==> src/rtl/lcd_timing_gen.sv <==
// Parametrised LCD panel timing generator: pixel-tick divider, H/V raster counters,
// registered HD/VD/DEN with active coordinates, line/frame strobes and a look-ahead fetch request.
`default_nettype none

module lcd_timing_gen #(
  parameter int unsigned H_ACTIVE  = 800,
  parameter int unsigned H_FP      = 40,
  parameter int unsigned H_SYNC    = 1,
  parameter int unsigned H_BP      = 215,
  parameter int unsigned V_ACTIVE  = 480,
  parameter int unsigned V_FP      = 10,
  parameter int unsigned V_SYNC    = 1,
  parameter int unsigned V_BP      = 34,
  parameter int unsigned CLK_DIV   = 1,
  parameter bit          SYNC_POL  = 1'b0,
  parameter int unsigned LOOKAHEAD = 2,
  parameter int unsigned XW        = 11,
  parameter int unsigned YW        = 10,
  parameter int unsigned FW        = 8
) (
  input  logic          CLK,
  input  logic          RST,
  input  logic          EN,
  output logic          PIX_TICK,
  output logic          HD,
  output logic          VD,
  output logic          DEN,
  output logic [XW-1:0] Columna,
  output logic [YW-1:0] Fila,
  output logic          LINE_START,
  output logic          FRAME_START,
  output logic [FW-1:0] FRAME_CNT,
  output logic          REQ,
  output logic [XW-1:0] REQ_X,
  output logic [YW-1:0] REQ_Y
);

  localparam int unsigned H_TOTAL = H_SYNC + H_BP + H_ACTIVE + H_FP;
  localparam int unsigned V_TOTAL = V_SYNC + V_BP + V_ACTIVE + V_FP;
  localparam int unsigned H_START = H_SYNC + H_BP;
  localparam int unsigned V_START = V_SYNC + V_BP;
  localparam int unsigned DW      = (CLK_DIV > 1) ? $clog2(CLK_DIV) : 1;

  localparam longint unsigned X_SPAN = 64'd1 << XW;
  localparam longint unsigned Y_SPAN = 64'd1 << YW;

  localparam logic [DW-1:0] DIV_LAST   = DW'(CLK_DIV - 1);
  localparam logic [XW-1:0] H_LAST     = XW'(H_TOTAL - 1);
  localparam logic [YW-1:0] V_LAST     = YW'(V_TOTAL - 1);
  // Decode compares run one bit wider so H_START+H_ACTIVE == 2^XW cannot alias to 0.
  localparam logic [XW:0]   H_SYNC_END = (XW+1)'(H_SYNC);
  localparam logic [XW:0]   H_BEG      = (XW+1)'(H_START);
  localparam logic [XW:0]   H_END      = (XW+1)'(H_START + H_ACTIVE);
  localparam logic [XW:0]   LA         = (XW+1)'(LOOKAHEAD);
  localparam logic [YW:0]   V_SYNC_END = (YW+1)'(V_SYNC);
  localparam logic [YW:0]   V_BEG      = (YW+1)'(V_START);
  localparam logic [YW:0]   V_END      = (YW+1)'(V_START + V_ACTIVE);

  generate
    if (LOOKAHEAD >= H_START || 64'(H_TOTAL) > X_SPAN || 64'(V_TOTAL) > Y_SPAN ||
        H_SYNC == 0 || H_ACTIVE == 0 || V_SYNC == 0 || V_ACTIVE == 0 || CLK_DIV == 0)
    begin : g_bad_params
      $error("lcd_timing_gen: illegal timing parameter set");
    end
  endgenerate

  typedef struct packed {
    logic          hd;
    logic          vd;
    logic          den;
    logic [XW-1:0] col;
    logic [YW-1:0] row;
    logic          line_start;
    logic          frame_start;
    logic          req;
    logic [XW-1:0] req_x;
    logic [YW-1:0] req_y;
  } pins_t;

  localparam pins_t PINS_PARK = '{hd: ~SYNC_POL, vd: ~SYNC_POL, default: '0};

  logic          run_q, run_d;
  logic [DW-1:0] div_q, div_d;
  logic [XW-1:0] h_q, h_d;
  logic [YW-1:0] v_q, v_d;
  pins_t         pins_q, pins_d, pins_next;
  logic [FW-1:0] fcnt_q, fcnt_d;
  logic          tick;

  // run_q holds off the first tick for one cycle after reset or re-enable, which keeps
  // PIX_TICK low throughout reset without routing the async reset into datapath logic.
  assign tick     = EN && run_q && (div_q == DIV_LAST);
  assign PIX_TICK = tick;

  // NOTE: every combinational output gets a default first so no path leaves it unassigned (no latches).
  always_comb begin
    run_d = EN;
    div_d = '0;
    h_d   = H_LAST;
    v_d   = V_LAST;
    if (EN) begin
      div_d = (div_q == DIV_LAST) ? '0 : div_q + DW'(1);
      h_d   = h_q;
      v_d   = v_q;
      if (tick) begin
        h_d = (h_q == H_LAST) ? '0 : h_q + XW'(1);
        if (h_q == H_LAST) begin
          v_d = (v_q == V_LAST) ? '0 : v_q + YW'(1);
        end
      end
    end
  end

  // Pins describe the position the counters will hold after this edge (zero latency).
  logic [XW:0] h_x, h_la;
  logic [YW:0] v_x;
  logic        h_act, v_act, r_act;

  always_comb begin
    h_x   = {1'b0, h_d};
    v_x   = {1'b0, v_d};
    h_la  = h_x + LA;
    h_act = (h_x >= H_BEG) && (h_x < H_END);
    v_act = (v_x >= V_BEG) && (v_x < V_END);
    r_act = (h_la >= H_BEG) && (h_la < H_END) && v_act;

    pins_next             = PINS_PARK;
    pins_next.hd          = (h_x < H_SYNC_END) ? SYNC_POL : ~SYNC_POL;
    pins_next.vd          = (v_x < V_SYNC_END) ? SYNC_POL : ~SYNC_POL;
    pins_next.den         = h_act && v_act;
    pins_next.line_start  = (h_d == '0);
    pins_next.frame_start = (h_d == '0) && (v_d == '0);
    if (h_act && v_act) begin
      pins_next.col = XW'(h_x - H_BEG);
      pins_next.row = YW'(v_x - V_BEG);
    end
    if (r_act) begin
      pins_next.req   = 1'b1;
      pins_next.req_x = XW'(h_la - H_BEG);
      pins_next.req_y = YW'(v_x - V_BEG);
    end
  end

  always_comb begin
    pins_d = pins_q;
    fcnt_d = fcnt_q;
    if (!EN) begin
      pins_d = PINS_PARK;
    end else if (tick) begin
      pins_d = pins_next;
      if (pins_next.frame_start) begin
        fcnt_d = fcnt_q + FW'(1);
      end
    end
  end

  // NOTE: state registers use non-blocking assignments so every flop samples pre-edge values.
  always_ff @(posedge CLK or posedge RST) begin
    if (RST) begin
      run_q  <= 1'b0;
      div_q  <= '0;
      h_q    <= H_LAST;
      v_q    <= V_LAST;
      pins_q <= PINS_PARK;
      fcnt_q <= '0;
    end else begin
      run_q  <= run_d;
      div_q  <= div_d;
      h_q    <= h_d;
      v_q    <= v_d;
      pins_q <= pins_d;
      fcnt_q <= fcnt_d;
    end
  end

  assign HD          = pins_q.hd;
  assign VD          = pins_q.vd;
  assign DEN         = pins_q.den;
  assign Columna     = pins_q.col;
  assign Fila        = pins_q.row;
  assign LINE_START  = pins_q.line_start;
  assign FRAME_START = pins_q.frame_start;
  assign FRAME_CNT   = fcnt_q;
  assign REQ         = pins_q.req;
  assign REQ_X       = pins_q.req_x;
  assign REQ_Y       = pins_q.req_y;

endmodule

`default_nettype wire

==> config.mk <==
export PLATFORM = asap7
export DESIGN_NAME = lcd_timing_gen
export DESIGN_NICKNAME = d
export VERILOG_FILES = /design/src/rtl/lcd_timing_gen.sv
export SDC_FILE = /design/constraint.sdc
export NUM_CORES = 1
export LEC_CHECK = 0
export BUFFER_PORTS_ARGS = -buffer_cell BUFx3_ASAP7_75t_R
export CAP_MARGIN = 10
export CORE_MARGIN = 0.5
export CORE_UTILIZATION = 46
export CORNER = WC
export DETAILED_ROUTE_END_ITERATION = 6
export GPL_ROUTABILITY_DRIVEN = 0
export HOLD_SLACK_MARGIN = 6.0
export PLACE_DENSITY = 0.77
export SLEW_MARGIN = 30
export SYNTH_ARGS = -nofsm -noshare
export SYNTH_HDL_FRONTEND = slang
export SYNTH_SLANG_ARGS = --single-unit
==> constraint.sdc <==
# times in ps, capacitances in fF
create_clock -name CLK -period 1217 [get_ports CLK]
set_input_delay 182.55 -clock CLK [delete_from_list [all_inputs] [get_ports CLK]]
set_output_delay 182.55 -clock CLK [all_outputs]
set_load 0.5 [all_outputs]
==> flow_metrics.env, run 1 <==
export IMPL_status="finished clean"
export IMPL_p_leak_nw=842
export IMPL_grt_overflow_total=0
export IMPL_synth_area_leaders="DFFASRHQNx1 (41%), BUFx2 (7.6%), AO32x1 (7.1%)"
export IMPL_wl_microns=1360
export IMPL_cts_max_level=3
export IMPL_fillCellCount=714
export IMPL_max_freq_mhz=1210
export IMPL_ys_warn_count=1
export IMPL_diodes=0
export IMPL_hold_end="FRAME_START"
export IMPL_fin_skew_ps=7.28
export IMPL_synth_seq_cells=74
export IMPL_end_kind="flop"
export IMPL_core_area_sq_um=148
export IMPL_grtUsageTotal=0.0953
export IMPL_hold_viol_final=0
export IMPL_rr_startpoint="h_q[2]"
export IMPL_clkSlewWorstSetupHoldPaths_ps=36
export IMPL_slew_viol_final=0
export IMPL_m3_length_microns=739
export IMPL_synthDistinctLibCells=39
export IMPL_yosysSeqAreaShare=0.405
export IMPL_cp_arrival_ps=885
export IMPL_worstPathMaxFanout=40
export IMPL_drc_errors=0
export IMPL_insertion_delay_ps=93
export IMPL_clockRootBuffer="BUFx4"
export IMPL_ios=60
export IMPL_hpwl_microns=1010
export IMPL_min_path_type="flop to flop"
export IMPL_grt_pass1_wl_microns=2170
export IMPL_cts_tree="built"
export IMPL_drv_cap=0
export IMPL_critPathSlowestCell="DFFASRHQNx1"
export IMPL_start_util=0.467
export IMPL_crit_type="flop to flop"
export IMPL_die_w_microns=13.3
export IMPL_route_m4_wl_microns=145
export IMPL_cts_resized=0
export IMPL_finalSetupViolations=0
export IMPL_r2r_end="REQ_X[9]"
export IMPL_grt_max_degree=43
export IMPL_yosysTopAreaCellShare=0.405
export IMPL_slowest_delay_ps=146
export IMPL_synth_top_flop_cell="DFFASRHQNx1"
export IMPL_ir_drop_mv=0.431
export IMPL_worstPathRequired_ps=1279
export IMPL_drt_wirelength_per_cell_microns=2.01
export IMPL_finalCritPeriodShare=0.677
export IMPL_drt_pass1_iter_count=4
export IMPL_clock_sinks=74
export IMPL_cp_cell_sequence="OR4x1, OR4x1, BUFx2, OR5x1, OAI21x1, AOI21x1, INVx2, AND4x1, AO21x1, BUFx2, AO32x1"
export IMPL_numCtsBuffers=9
export IMPL_cts_setup_buffers=0
export IMPL_ctsHoldBuffers=0
export IMPL_place_port_buffers=55
export IMPL_synthArstFlopShare=1.00
export IMPL_rsz0062_at_grt="no"
export IMPL_wl_m2_microns=455
export IMPL_first_iter_violations=160
export IMPL_seqCellArea_sq_um=28.1
export IMPL_routed_via_density=7.34
export IMPL_syn_avg_cell_area_sq_um=0.135
export IMPL_max_clock_path_buffers=2
export IMPL_area_growth_pct=10.1
export IMPL_ff2ff_setup_slack_ps=393
export IMPL_power_total_mw=0.102
export IMPL_layout_nets=586
export IMPL_num_vias=4975
export IMPL_drtAntennaViolNets=0
export IMPL_postSynthCellCount=513
export IMPL_final_setup_tns_ps=0
export IMPL_slew_limit_headroom=0.334
export IMPL_min_period_ps=824
export IMPL_critical_path_startpoint="h_q[2]"
export IMPL_placementRows=45
export IMPL_hold_start="FRAME_START"
export IMPL_min_path_cells=1
export IMPL_syn_area_sq_um=69.2
export IMPL_multi_input_area_sq_um=31.2
export IMPL_die_h_microns=13.3
export IMPL_dieArea_sq_um=176
export IMPL_grt_pass1_vias=4428
export IMPL_critPathLaunchType="flop"
export IMPL_power_density_mw_per_mm2=1330
export IMPL_drive_above_1_share=0.255
export IMPL_tightest_slew_ps=213
export IMPL_r2r_cells=11
export IMPL_yosysTopAreaCell="DFFASRHQNx1"
power breakdown:
part / switching [mW] / leakage (nW) / internal [mW] / total [mW]
Combinational: 0.0153 / 663 / 0.00977 / 0.0258
Clock: 0.0208 / 28.9 / 0.0165 / 0.0373
Sequential: 0.00262 / 150 / 0.0358 / 0.0385
Total: 0.0388 / 842 / 0.0620 / 0.102
critical path, delay by kind of cell, from the launching register on:
family	cells	cell delay [ps]
compound gates	4	152
buf+inv	3	204
flops	1	146
simple gates	4	273
through the flow:
stage | utilization | hold slack (ps) | setup slack, ps | area [sq um] | cells
floorplan | - | 79.4 | 456 | 72.5 | 589
global placement | 0.500 | 84.5 | 331 | 74.2 | 660
detailed placement | 0.502 | 84.6 | 316 | 74.5 | 662
CTS | 0.514 | 84.0 | 404 | 76.2 | 678
global route | 0.514 | 87.3 | 380 | 76.2 | 678
finish | 0.514 | 84.6 | 393 | 76.2 | 678
registers in the layout, summed over array words and instances (netlist names):
name         cells
HD               1
VD               1
v_q             10
FRAME_START      1
DEN              1
h_q             11
Columna         10
REQ_Y            9
REQ_X           10
REQ              1
LINE_START       1
run_q            1
FRAME_CNT        8
Fila             9
per-layer routing:
| layer | share of wire | GRT usage | vias up |
|---|---|---|---|
| M1 | - | - | 1796 |
| M2 | 0.33 | 0.216 | 2775 |
| M3 | 0.54 | 0.202 | 364 |
| M4 | 0.11 | 0.0248 | 40 |
| M5 | 0.017 | 0.0207 | 0 |
| M6 | 0 | 0 | 0 |
| M7 | 0 | 0 | - |
layout by cell type (no fill, tap or decap), types with 12 or more instances in the layout:
master,n
INVx1,80
DFFASRHQNx1,74
TIEHIx1,74
BUFx3,56
AO32x1,42
NAND2x1,20
XNOR2x2,20
NOR2x1,18
OR4x1,17
OR3x1,17
OAI21x1,17
AND2x2,15
OR5x1,15
OA21x2,13
AND3x1,12
area by class of cell:
| class | count | share of cell area |
|---|---|---|
| clock buffers | 11 | 0.0166 |
| clock inverters | 5 | 0.00593 |
| inverters | 85 | 0.0499 |
| multi-input cells | 274 | 0.409 |
| flip-flops and latches | 74 | 0.368 |
| well taps | 90 | 0.0344 |
| tie cells | 78 | 0.0448 |
| repair buffers | 61 | 0.0710 |
synth_stat cells (all sizes together), types with 2 or more instances:
library cell	count
INV	85
OR2	6
XOR2	3
AND5	9
XNOR2	23
AND2	15
AOI211	2
NOR2	19
OA211	2
OAI21	17
OR4	17
AND3	12
OR3	17
NAND2	20
BUF	78
OA21	13
NOR3	6
AND4	9
DFFASRHQN	74
OR5	15
AOI21	8
OA31	5
AO21	8
AO32	42
cells by family after synthesis:
kind of cell,Yosys count,share of synthesized area
other,2,0.00126
AO/OA/AOI/OAI,102,0.179
XOR/XNOR,26,0.0609
AND/OR/NAND/NOR,146,0.210
buffers and inverters,163,0.143
flip-flops,74,0.405
worst max-delay path by stage:
| stage | slack [ps] | to |
|---|---|---|
| 2_1_floorplan | 456 | FRAME_CNT[4] |
| 3_3_place_gp | 331 | FRAME_CNT[4] |
| 3_5_place_dp | 316 | REQ_X[6] |
| 4_1_cts | 404 | FRAME_CNT[4] |
| 5_1_grt | 380 | REQ_X[6] |
| 6_report | 393 | REQ_X[9] |
No activity file was read; power rests on OpenSTA's default activity.
==> run 2, diff against run 1 <==
clock period = 828 ps   (was 1217 ps; I/O delays follow)
==> flow_metrics.env, run 2 (synthesis gave the netlist of run 1 again) <==
export IMPL_status="finished clean"
export IMPL_drtAntennaViolNets=0
export IMPL_area_growth_pct=11.3
export IMPL_die_h_microns=13.3
export IMPL_cp_arrival_ps=839
export IMPL_clkSlewWorstSetupHoldPaths_ps=38
export IMPL_r2r_end="REQ_X[6]"
export IMPL_final_cell_mix="INVx1 (80), DFFASRHQNx1 (74), TIEHIx1 (74)"
export IMPL_placementRows=45
export IMPL_grt_pass1_vias=4453
export IMPL_dieArea_sq_um=176
export IMPL_worstPathRequired_ps=890
export IMPL_seqPwrFrac=0.365
export IMPL_finalCritPeriodShare=0.939
export IMPL_r2r_cells=11
export IMPL_drv_cap=0
export IMPL_intPower_mw=0.0931
export IMPL_slew_viol_final=0
export IMPL_cts_tree="built"
export IMPL_worstPathMaxFanout=40
export IMPL_hpwl_microns=1010
export IMPL_clock_sinks=74
export IMPL_min_period_ps=777
export IMPL_placement_cell_area_sq_um=75.1
export IMPL_drt_wirelength_per_cell_microns=1.95
export IMPL_wl_microns=1340
export IMPL_grt_overflow_total=0
export IMPL_cts_resized=0
export IMPL_ctsHoldBuffers=0
export IMPL_hold_viol_final=0
export IMPL_die_w_microns=13.3
export IMPL_dp_cells=672
export IMPL_fin_skew_ps=6.30
export IMPL_grtUsageTotal=0.0939
export IMPL_end_kind="flop"
export IMPL_ff2ff_setup_slack_ps=51
export IMPL_clockRootBuffer="BUFx4"
export IMPL_power_density_mw_per_mm2=1960
export IMPL_first_iter_violations=106
export IMPL_cts_setup_buffers=0
export IMPL_regMostFlops="h_q"
export IMPL_final_setup_tns_ps=0
export IMPL_start_util=0.467
export IMPL_p_clk_frac=0.372
export IMPL_rsz0062_at_grt="no"
export IMPL_comb_power_share=0.263
export IMPL_crit_type="flop to flop"
export IMPL_drc_errors=0
export IMPL_numCtsBuffers=9
export IMPL_power_switching_mw=0.0572
export IMPL_layout_commonest_cell="INVx1"
export IMPL_slew_limit_headroom=0.391
export IMPL_switching_share=0.378
export IMPL_num_vias=4977
export IMPL_grt_max_degree=51
export IMPL_ir_drop_mv=1.09
export IMPL_insertion_delay_ps=93
export IMPL_layout_nets=596
export IMPL_power_total_mw=0.151
export IMPL_tightest_slew_ps=195
export IMPL_grt_pass1_wl_microns=2170
export IMPL_rr_startpoint="h_q[10]"
export IMPL_finalSetupViolations=0
export IMPL_instances_no_fill=687
export IMPL_critPathLaunchType="flop"
export IMPL_p_leak_nw=855
export IMPL_finalInstanceArea_sq_um=77.0
export IMPL_ios=60
export IMPL_max_freq_mhz=1290
export IMPL_drive_above_1_share=0.266
export IMPL_place_port_buffers=55
export IMPL_max_clock_path_buffers=2
export IMPL_diodes=0
export IMPL_drt_pass1_iter_count=6
export IMPL_min_path_type="primary input to asynchronous set/reset pin"
export IMPL_core_area_sq_um=148
export IMPL_largest_reg_flops=11
export IMPL_routed_via_density=7.24
export IMPL_cts_max_level=3
==> run 2: cell count changes in the layout (fill, tap and decap cells not counted), sizes merged <==
cell,previous run,this run
BUF,72,82
INV,90,88
CKINVDC,0,1
==> run 2: cell type report <==
| class | count | area [sq um] |
|---|---|---|
| Clock inverter | 4 | 0.598 |
| Fill cell | 730 | 71.3 |
| Sequential cell | 74 | 28.1 |
| Multi-Input combinational cell | 274 | 31.2 |
| Timing Repair Buffer | 71 | 6.02 |
| Clock buffer | 11 | 1.33 |
| Inverter | 85 | 3.82 |
| Tie cell | 78 | 3.41 |
| Tap cell | 90 | 2.62 |
==> run 2: layer usage <==
metal / up-vias / GRT usage / wire, microns
M7: - / 0 / 0
M6: 0 / 0 / 0
M5: 0 / 0.0238 / 29
M4: 39 / 0.0244 / 127
M3: 346 / 0.198 / 724
M2: 2778 / 0.211 / 457
M1: 1814 / - / -
==> run 2: worst max-delay path: stages (launching register included) <==
cell,delay [ps]
DFFASRHQNx1,113
OR4x1,67
OR4x1,120
BUFx2,76
OR5x1,80
OAI21x1,22
AOI21x1,27
INVx2,22
AND4x1,43
AO21x1,25
BUFx3,72
AO32x1,62
==> run 2: worst max-delay path by stage <==
stage,start,to,slack [ps],depth (start not counted)
2_1_floorplan,h_q[3],FRAME_CNT[4],118,11
3_3_place_gp,h_q[10],REQ_X[1],74,11
3_5_place_dp,h_q[10],REQ_X[1],62,11
4_1_cts,h_q[10],REQ_X[6],61,11
5_1_grt,h_q[10],REQ_X[6],34,11
6_report,h_q[10],REQ_X[6],51,11
==> run 2: power groups by stage <==
stage	sequential [mW]	combinational, mW	clock (mW)
detailed placement	0.0566	0.0392	0
global placement	0.0567	0.0387	0
CTS	0.0551	0.0393	0.0569
finish	0.0551	0.0398	0.0562
global route	0.0552	0.0416	0.0592
floorplan	0.0557	0.0382	0
==> run 2: stage by stage <==
stage | worst slack, ps | hold slack (ps) | util
after floorplan | 118 | 79.4 | -
after global placement | 74.1 | 84.1 | 0.506
after detailed placement | 62.0 | 87.9 | 0.506
after CTS | 61.1 | 80.6 | 0.519
after global routing | 34.2 | 60.0 | 0.519
final | 50.7 | 63.0 | 0.519
==> run 3, diff against run 2 <==
CTS_BUF_LIST = BUFx16f_ASAP7_75t_R   (was not set)
==> flow_metrics.env, run 3 (synthesis gave the netlist of run 1 again) <==
export IMPL_worstPathRequired_ps=858
export IMPL_m3_length_microns=725
export IMPL_die_w_microns=13.3
export IMPL_end_kind="flop"
export IMPL_wl_microns=1350
export IMPL_first_iter_violations=115
export IMPL_drt_wirelength_per_cell_microns=1.97
export IMPL_drtAntennaViolNets=0
export IMPL_crit_type="flop to flop"
export IMPL_tightest_slew_ps=193
export IMPL_hold_slack_ps=87.6
export IMPL_ios=60
export IMPL_p_leak_nw=897
export IMPL_slew_viol_final=0
export IMPL_drv_cap=0
export IMPL_cts_tree="built"
export IMPL_drive_above_1_share=0.266
export IMPL_diodes=0
export IMPL_clkSlewWorstSetupHoldPaths_ps=16
export IMPL_finalCritPeriodShare=0.940
export IMPL_hold_viol_final=0
export IMPL_min_path_type="flop to flop"
export IMPL_max_freq_mhz=1290
export IMPL_grt_pass1_vias=4481
export IMPL_num_vias=5000
export IMPL_route_m4_wl_microns=136
export IMPL_critPathLaunchType="flop"
export IMPL_dp_cells=672
export IMPL_start_util=0.467
export IMPL_die_h_microns=13.3
export IMPL_fillCellCount=715
export IMPL_insertion_delay_ps=65
export IMPL_final_cell_mix="INVx1 (80), DFFASRHQNx1 (74), TIEHIx1 (74)"
export IMPL_power_density_mw_per_mm2=2470
export IMPL_layout_commonest_cell="INVx1"
export IMPL_ctsHoldBuffers=0
export IMPL_drt_pass1_iter_count=4
export IMPL_fin_ws_ps=50.0
export IMPL_clock_sinks=74
export IMPL_min_period_ps=778
export IMPL_grtUsageTotal=0.0953
export IMPL_slew_limit_headroom=0.398
export IMPL_place_port_buffers=55
export IMPL_area_growth_pct=13.7
export IMPL_cts_max_level=3
export IMPL_placementRows=45
export IMPL_grt_overflow_total=0
export IMPL_largest_reg_flops=11
export IMPL_rsz0062_at_grt="no"
export IMPL_cts_resized=0
export IMPL_layout_nets=596
export IMPL_finalSetupViolations=0
export IMPL_grt_pass1_wl_microns=2190
export IMPL_place_ws_ps=62.0
export IMPL_worstPathMaxFanout=40
export IMPL_clockRootBuffer="BUFx16f"
export IMPL_numCtsBuffers=9
export IMPL_fin_skew_ps=4.57
export IMPL_grt_max_degree=51
export IMPL_cts_setup_buffers=0
export IMPL_ir_drop_mv=1.26
export IMPL_fin_util=0.531
export IMPL_drc_errors=0
export IMPL_status="finished clean"
export IMPL_max_clock_path_buffers=2
export IMPL_final_setup_tns_ps=0
export IMPL_hpwl_microns=1010
export IMPL_core_area_sq_um=148
export IMPL_dieArea_sq_um=176
export IMPL_regMostFlops="h_q"
export IMPL_routed_via_density=7.28
export IMPL_instances_no_fill=687
export IMPL_cp_arrival_ps=808
export IMPL_wl_m2_microns=461
run 3: changes by cell type in the layout (fill, tap and decap cells not counted):
cell | before | now
BUFx4 | 9 | 0
INVx2 | 4 | 6
BUFx16f | 0 | 9
BUFx10 | 2 | 0
run 3: path summary, 6_finish.rpt:
path | start | to | slack, ps | cells after the start
worst max register to register | h_q[10] | REQ_X[6] | 50 | 11
min in group asynchronous | RST | Fila[6] | 102 | 2
worst max-delay path | h_q[10] | REQ_X[6] | 50 | 11
worst min-delay path | FRAME_START | FRAME_START | 88 | 1
max in group asynchronous | RST | h_q[10] | 523 | 3
worst min register to register | FRAME_START | FRAME_START | 88 | 1
run 3: per-stage QoR:
stage,instance area [sq um],power [mW]
5_1_grt,78.7,0.199
6_report,78.7,0.194
3_3_place_gp,75.1,0.0954
3_5_place_dp,75.1,0.0959
2_1_floorplan,72.5,0.0939
4_1_cts,78.7,0.194
run 3: power breakdown:
part	leakage (nW)	internal (mW)	switching, mW
Sequential	150	0.0533	0.00238
Clock	71.6	0.0609	0.0374
Combinational	675	0.0150	0.0241
Total	897	0.129	0.0640
run 3: layout make-up:
cell class                      instances  area (sq um)  share of cell area
Clock buffer                            9          2.89              0.0367
Sequential cell                        74          28.1               0.356
Clock inverter                          6         0.714             0.00908
Tie cell                               78          3.41              0.0433
Inverter                               85          3.82              0.0485
Multi-Input combinational cell        274          31.2               0.396
Tap cell                               90          2.62              0.0333
Timing Repair Buffer                   71          6.02              0.0765
run 3: critical path: stages, from the launching register on:
cell and delay (ps):
DFFASRHQNx1 106, OR4x1 67, OR4x1 120, BUFx2 76, OR5x1 80, OAI21x1 22, AOI21x1 27, INVx2 23
AND4x1 43, AO21x1 25, BUFx3 71, AO32x1 63
run 3: metal layers:
layer,up-vias,part of all wire,track usage
M6,0,0,0
M5,0,0.023,0.0245
M1,1814,-,-
M4,38,0.10,0.0255
M7,-,0,0
M2,2797,0.34,0.216
M3,351,0.54,0.198
